===== src/rtl/hazard_ctrl.sv =====
// hazard_ctrl: pipeline hazard detection (load-use, ID-stage branch, mult/div
// busy) producing hold/bubble, plus a mult/div busy sequencer and a
// saturating stall-cycle counter.
module hazard_ctrl #(
    parameter int unsigned MULT_CYCLES = 5,
    parameter int unsigned DIV_CYCLES  = 10
) (
    input  logic        clk,
    input  logic        reset,
    input  logic [31:0] insID,
    input  logic        memreadEX,
    input  logic        regwriteEX,
    input  logic [4:0]  wregEX,
    input  logic        memreadMEM,
    input  logic [4:0]  wregMEM,
    output logic        hold,
    output logic        bubble,
    output logic        mdbusy,
    output logic [31:0] stallcnt
);

    localparam int unsigned MAX_CYC = (MULT_CYCLES > DIV_CYCLES) ? MULT_CYCLES : DIV_CYCLES;
    localparam int unsigned CNT_W   = (MAX_CYC < 2) ? 1 : $clog2(MAX_CYC + 1);

    localparam logic [5:0] OP_RTYPE = 6'h00;
    localparam logic [5:0] OP_J     = 6'h02;
    localparam logic [5:0] OP_JAL   = 6'h03;
    localparam logic [5:0] OP_BEQ   = 6'h04;
    localparam logic [5:0] OP_BNE   = 6'h05;
    localparam logic [5:0] OP_LUI   = 6'h0F;
    localparam logic [5:0] OP_SW    = 6'h2B;

    localparam logic [5:0] FN_JR    = 6'h08;
    localparam logic [5:0] FN_MFHI  = 6'h10;
    localparam logic [5:0] FN_MFLO  = 6'h12;
    localparam logic [5:0] FN_MULT  = 6'h18;
    localparam logic [5:0] FN_MULTU = 6'h19;
    localparam logic [5:0] FN_DIV   = 6'h1A;
    localparam logic [5:0] FN_DIVU  = 6'h1B;

    typedef enum logic {
        S_IDLE = 1'b0,
        S_BUSY = 1'b1
    } state_t;

    state_t             r_state;
    state_t             w_state_nxt;
    logic [CNT_W-1:0]   r_cnt;
    logic [CNT_W-1:0]   w_cnt_nxt;
    logic [CNT_W-1:0]   w_cnt_load;
    logic               r_mdbusy;
    logic [31:0]        r_stallcnt;
    logic [31:0]        w_stallcnt_nxt;

    logic [5:0]         w_op;
    logic [4:0]         w_rs;
    logic [4:0]         w_rt;
    logic [5:0]         w_funct;
    logic               w_rtype;
    logic               w_is_jr;
    logic               w_is_md;
    logic               w_is_mf;
    logic               w_is_br;
    logic               w_uses_rs;
    logic               w_uses_rt;
    logic               w_match_ex;
    logic               w_match_mem;
    logic               w_load_use;
    logic               w_br_haz;
    logic               w_md_haz;
    logic               w_hazard;

    // Instruction field decode for the ID stage.
    assign w_op      = insID[31:26];
    assign w_rs      = insID[25:21];
    assign w_rt      = insID[20:16];
    assign w_funct   = insID[5:0];
    assign w_rtype   = (w_op == OP_RTYPE);
    assign w_is_jr   = w_rtype && (w_funct == FN_JR);
    assign w_is_mf   = w_rtype && ((w_funct == FN_MFHI) || (w_funct == FN_MFLO));
    assign w_is_md   = w_rtype && ((w_funct == FN_MULT) || (w_funct == FN_MULTU) ||
                                   (w_funct == FN_DIV)  || (w_funct == FN_DIVU));
    assign w_is_br   = (w_op == OP_BEQ) || (w_op == OP_BNE) || w_is_jr;
    assign w_uses_rs = !((w_op == OP_J) || (w_op == OP_JAL) || (w_op == OP_LUI) ||
                         (insID == 32'h0));
    assign w_uses_rt = (w_rtype && !w_is_jr && !w_is_mf) ||
                       (w_op == OP_BEQ) || (w_op == OP_BNE) || (w_op == OP_SW);

    // Source/destination matching; register 0 never matches.
    assign w_match_ex  = (w_uses_rs && (w_rs != 5'd0) && (w_rs == wregEX)) ||
                         (w_uses_rt && (w_rt != 5'd0) && (w_rt == wregEX));
    assign w_match_mem = (w_uses_rs && (w_rs != 5'd0) && (w_rs == wregMEM)) ||
                         (w_uses_rt && (w_rt != 5'd0) && (w_rt == wregMEM));

    // Hazard terms; hold and bubble are deliberately combinational.
    assign w_load_use = memreadEX && w_match_ex;
    assign w_br_haz   = w_is_br && ((regwriteEX && w_match_ex) || (memreadMEM && w_match_mem));
    assign w_md_haz   = (w_is_md || w_is_mf) && r_mdbusy;
    assign w_hazard   = w_load_use || w_br_haz || w_md_haz;

    assign hold     = w_hazard;
    assign bubble   = w_hazard;
    assign mdbusy   = r_mdbusy;
    assign stallcnt = r_stallcnt;

    // div/divu have funct[1] set; mult/multu have it clear.
    assign w_cnt_load = w_funct[1] ? CNT_W'(DIV_CYCLES) : CNT_W'(MULT_CYCLES);

    // Next-state logic for the mult/div sequencer and stall counter.
    always_comb begin
        w_state_nxt    = r_state;
        w_cnt_nxt      = r_cnt;
        w_stallcnt_nxt = r_stallcnt;
        unique case (r_state)
            S_IDLE: begin
                if (w_is_md && !w_hazard && (w_cnt_load != '0)) begin
                    w_state_nxt = S_BUSY;
                    w_cnt_nxt   = w_cnt_load;
                end
            end
            S_BUSY: begin
                if (r_cnt <= CNT_W'(1)) begin
                    w_state_nxt = S_IDLE;
                    w_cnt_nxt   = '0;
                end else begin
                    w_cnt_nxt   = r_cnt - CNT_W'(1);
                end
            end
            default: begin
                w_state_nxt = S_IDLE;
                w_cnt_nxt   = '0;
            end
        endcase
        if (w_hazard && (r_stallcnt != 32'hFFFF_FFFF)) begin
            w_stallcnt_nxt = r_stallcnt + 32'd1;
        end
    end

    // State, counter and registered busy flag; reset aborts any operation.
    always_ff @(posedge clk or posedge reset) begin
        if (reset) begin
            r_state    <= S_IDLE;
            r_cnt      <= '0;
            r_mdbusy   <= 1'b0;
            r_stallcnt <= 32'd0;
        end else begin
            r_state    <= w_state_nxt;
            r_cnt      <= w_cnt_nxt;
            r_mdbusy   <= (w_state_nxt == S_BUSY);
            r_stallcnt <= w_stallcnt_nxt;
        end
    end

endmodule


===== config.mk =====
export PLATFORM = asap7
export DESIGN_NAME = hazard_ctrl
export DESIGN_NICKNAME = d
export VERILOG_FILES = /design/src/rtl/hazard_ctrl.sv
export SDC_FILE = /design/constraint.sdc
export NUM_CORES = 1
export LEC_CHECK = 0
export BUFFER_PORTS_ARGS = -buffer_cell BUFx2_ASAP7_75t_R
export CELL_PAD_IN_SITES_DETAIL_PLACEMENT = 1
export CELL_PAD_IN_SITES_GLOBAL_PLACEMENT = 1
export CORE_MARGIN = 1.5
export CORE_UTILIZATION = 45
export CORNER = TC
export CTS_BUF_LIST = BUFx16f_ASAP7_75t_R
export CTS_CLUSTER_DIAMETER = 8
export DETAILED_ROUTE_END_ITERATION = 8
export PLACE_DENSITY = 0.89
export SYNTH_ARGS = -nofsm -noshare
export SYNTH_HDL_FRONTEND = slang
export SYNTH_SLANG_ARGS = --single-unit

===== constraint.sdc =====
# times in ps, capacitances in fF
create_clock -name clk -period 810 [get_ports clk]
set_input_delay 40.5 -clock clk [delete_from_list [all_inputs] [get_ports clk]]
set_output_delay 40.5 -clock clk [all_outputs]
set_load 1 [all_outputs]

# Word level (Yosys, flattened, before mapping)
# Index checks and enable logic that the tools add are counted.
dict set report word_totals {
  ff_bits 37
  in_bits 47
  elab_cells 79
}
dict set report classes {
  n_addsub 2
  order_cmp 1
  eq_ne 19
  mux 7
  bitwise 1
  reduce_logical 46
}
# cell count
set op_table {}
lappend op_table {{6-bit by 5-bit equality test with 1-bit output (second input constant)} 6}
lappend op_table {{32-bit by 1-bit adder with 32-bit output (second input constant)} 1}
lappend op_table {{32-bit logical NOT} 1}
lappend op_table {{32-bit inequality test (second input constant)} 1}
lappend op_table {{5-bit equality test} 4}
lappend op_table {{1-bit logical AND} 19}
lappend op_table {{1-bit logical OR} 18}
lappend op_table {{6-bit by 2-bit equality test with 1-bit output (second input constant)} 2}
lappend op_table {{6-bit by 3-bit equality test with 1-bit output (second input constant)} 2}
lappend op_table {{6-bit by 4-bit equality test with 1-bit output (second input constant)} 2}
lappend op_table {{4-bit 2-to-1 mux} 3}
lappend op_table {{5-bit nonzero test} 2}
lappend op_table {{4-bit one-hot mux with 2 select lines} 1}
lappend op_table {{6-bit equality test (second input constant)} 1}
lappend op_table {{6-bit logical NOT} 1}
lappend op_table {{4-bit by 1-bit less-or-equal comparator with 1-bit output (second input constant)} 1}
lappend op_table {{1-bit logical NOT} 4}
lappend op_table {{4-bit nonzero test} 1}
lappend op_table {{4-bit by 1-bit subtractor with 4-bit output (second input constant)} 1}
lappend op_table {{1-bit 2-to-1 mux} 2}
lappend op_table {{2-bit inequality test (second input constant)} 1}
lappend op_table {{1-bit one-hot mux with 2 select lines} 1}
lappend op_table {{1-bit inverter} 1}

# Depth between registers and ports, before layout
dict set report logic_depth {
  word_depth 21
  ltp_mapped 10
  ltp_nobuf 9
}

# Worst setup path before layout
# Ideal clock, no wire load.
dict set report synth_path {
  path_kind {reg2reg}
  start {register r_stallcnt[0], in the netlist stallcnt[0]}
  end {register r_stallcnt[24], in the netlist stallcnt[24]}
  setup_time_ps 28.6
  arrival_ps 395.6
  path_slack_ps 385.8
  stages_incl_launch_ff 10
  path_buffers 1
  synth_period_minus_slack_ps 424.2
  path_cell_list {DFFASRHQNx1 > OR4x1 > OR5x1 > OR4x1 > OR5x1 > OAI22x1 > NAND2x2 > BUFx6f > AND3x1 > XNOR2x1}
}
dict set report synth_via {
  elab_chain_len 2
}
# element line_no
set synth_rtl {}
lappend synth_rtl {{from (decl)} 52} ;# logic [31:0] r_stallcnt;
lappend synth_rtl {{from (signal assigned)} 150} ;# r_stallcnt <= w_stallcnt_nxt;
lappend synth_rtl {{parallel branches: the longest is 2 deep, another holds 32-bit by 1-bit adder with 32-bit output} n/a}
# Several ways; the timed one is not identified.
# A chain may end at the register's enable or synchronous reset.

# Worst setup path in the final report
dict set report layout_path {
  start {register r_stallcnt[0], in the netlist stallcnt[0]}
  end {register r_stallcnt[20], in the netlist stallcnt[20]}
}
# The elaborated chain is that of the path after synthesis.

==> impl_metrics.ini <==
[placement]
pre_cts_slack_ps = 347
placed_cell_area_um2 = 45.0
gp_congestion = 0.523
io_buffers = 71
hpwl_um = 646

[critical_path]
cp-start-kind = flop
arrival_ps = 485
worstPathRequired_ps = 832
r2r_cells = 8
crit_fanout = 13
timing.rr.end = stallcnt[20]
r2r_setup_slack_ps = 347
r2r-start = stallcnt[0]
crit_family = simple AND/OR/NAND/NOR gates
end_kind = flop
slowest_delay_ps = 76
slowest_stage = DFFASRHQNx1
crit_chain = OR4x1 -> OR5x1 -> OR4x1 -> OR5x1 -> OAI22x1 -> AND2x2 -> NOR3x1 -> XNOR2x2
criticalPathCategory = reg2reg
crit_buf_inv = 0

[clock_tree]
cts_setup_buffers = 0
clk_pin_slew_worst_paths_ps = 10
htreeDepth = 2
clk_latency_ps = 40
cts_tree = built
cts_inserted_buffers = 5
cts-root-buf = BUFx16f
cts.path.max_buffers = 2
cts.sinks = 37
ctsResizeCount = 0
ctsHoldBuffers = 0

[grt]
use_m2 = 0.136
grtUsageTotal = 0.0657
grt_pass1_vias = 2645
grt_pass1_wl_um = 1280
gr-total-overflow = 0
top_usage_layer = M2
grt_max_degree = 38
grtUsagem3 = 0.130
m4_usage = 0.0384

[synth]
syn_inst = 269
ys_warn_count = 1
synth_most_common_cell = INVx1
ys_top_cells_by_area = DFFASRHQNx1, XNOR2x2, NOR2x1
ys_seq_area_frac = 0.382
ys_async_sr_fraction = 1.00
synth_commonest_cells = INVx1, DFFASRHQNx1, XNOR2x2
synth_cell_type_count = 29
yosys_most_used_dff = DFFASRHQNx1
synth_top_area_cell = DFFASRHQNx1
synth_area_um2 = 36.7
synth_seq_cells = 37
netlist.area_leader.share = 0.382
synth.avg_cell_area_um2 = 0.137

[power]
internal-power_uw = 160
clkPwrFrac = 0.271
p_sw_frac = 0.332
ir_drop_uv = 1460
finalPower_uw = 239
comb_power_share = 0.340
pwr-share-seq = 0.389
power.leakage_uw = 0.0385
powerDensity_nw_per_um2 = 5110
netSwitchingPower_uw = 79.2

[die]
die_x_um = 12.0
dieArea_um2 = 145
initial_utilization = 0.457
boundaryPins = 82
row_count = 33
core-area_um2 = 80.4
die_h_um = 12.0

[sta]
relSlewSlack = 0.631
skew_ps = 2.60
maxSlewViolCount = 0
fin_tns_setup_ps = 0
finalWorstSetupSlack_ps = 347
tightest_slew_ps = 118
setup_viol = 0
min_period_ps = 463
rsz0062_at_grt = false
fmax_mhz = 2160
fin_crit_sh = 0.571
hold_viol = 0

[drt]
routed-via-count = 2684
drt_wl_total_um = 780
drt_iter0_drc = 56
firstDrtPassIters = 2
ant_nets = 0
viasPerCell = 6.02
wire_per_inst_um = 1.75
drc = 0

[final_layout]
postLayoutCellArea_um2 = 46.8
post-route-util = 0.582
layout-drive-gt1-share = 0.358
final_net_count = 426
area_growth_pct = 27.4
antennaDiodeCount = 0

[run]
maxCapViolCount = 0

[outcome]
status = finished clean

[worst_hold_path]
holdCritPathClass = in2async
-- stage by stage --
step | std cells | hold WS (ps)
after floorplan | 305 | 59.5
after global placement | 438 | 61.5
after detailed placement | 438 | 62.3
after CTS | 446 | 41.4
after global routing | 446 | 41.0
final | 446 | 37.2
-- placed cells by master, fill, tap and decap left out, types with 2 or more instances in the layout --
cell | synthesis | final
INVx1 | 49 | 52
OR2x2 | 4 | 4
AND3x1 | 21 | 21
AND4x1 | 10 | 10
AOI21x1 | 3 | 3
AO21x1 | 8 | 8
BUFx2 | 3 | 71
TIEHIx1 | 1 | 37
AND2x2 | 7 | 7
XNOR2x2 | 33 | 33
AO32x1 | 2 | 2
OR4x1 | 8 | 8
NOR3x1 | 2 | 2
NOR2x1 | 25 | 25
AOI22x1 | 2 | 2
DFFASRHQNx1 | 37 | 37
XNOR2x1 | 8 | 8
OR5x1 | 6 | 6
OA21x2 | 11 | 11
OAI21x1 | 4 | 4
OA211x2 | 3 | 3
AND5x1 | 2 | 2
BUFx16f | 0 | 5
OR3x1 | 11 | 11
NAND2x1 | 4 | 4
-- routing by layer --
metal | share of wire | vias up | wire length [um]
M1 | - | 1059 | -
M2 | 0.38 | 1458 | 293
M3 | 0.49 | 141 | 382
M4 | 0.12 | 26 | 90
M5 | 0.019 | 0 | 15
M6 | 0 | 0 | 0
M7 | 0 | - | 0
-- power groups by stage --
| stage | combinational, uW | sequential [uW] | clock, uW |
|---|---|---|---|
| 2_1_floorplan | 61.7 | 88.9 | 0 |
| 3_3_place_gp | 80.5 | 93.3 | 0 |
| 3_5_place_dp | 81.7 | 94.0 | 0 |
| 4_1_cts | 82.1 | 93.1 | 65.0 |
| 5_1_grt | 86.0 | 94.7 | 67.0 |
| 6_report | 81.2 | 93.0 | 64.6 |
-- cells by family after synthesis --
kind of cell	share of synthesized area
simple gates	0.260
buf+inv	0.0707
xor+xnor	0.182
flops	0.382
compound gates	0.104
other cells	0.00119
-- layout make-up --
type | instances | area (um2)
Clock buffer | 5 | 1.60
Clock inverter | 3 | 0.131
Fill cell | 605 | 33.6
Inverter | 49 | 2.14
Multi-Input combinational cell | 177 | 20.1
Sequential cell | 37 | 14.0
Tap cell | 66 | 1.92
Tie cell | 37 | 1.62
Timing Repair Buffer | 72 | 5.26
-- worst min-delay path: cells and delay by family --
family / cells / cell delay (ps)
buf+inv: 3 / 71
-- worst max path at each step --
stage                            from           end  slack [ps]  cells past startpoint
after floorplan           stallcnt[0]  stallcnt[24]         386                      9
after global placement    stallcnt[0]  stallcnt[20]         349                      8
after detailed placement  stallcnt[0]  stallcnt[20]         347                      8
after CTS                 stallcnt[0]  stallcnt[20]         344                      8
after global routing      stallcnt[0]  stallcnt[20]         332                      8
final                     stallcnt[0]  stallcnt[20]         347                      8
-- sequential cells by signal (all words and copies together), names as in the netlist --
register	flops
stallcnt	32
mdbusy	1
r_cnt	4
(Power assumes the default switching activity.)
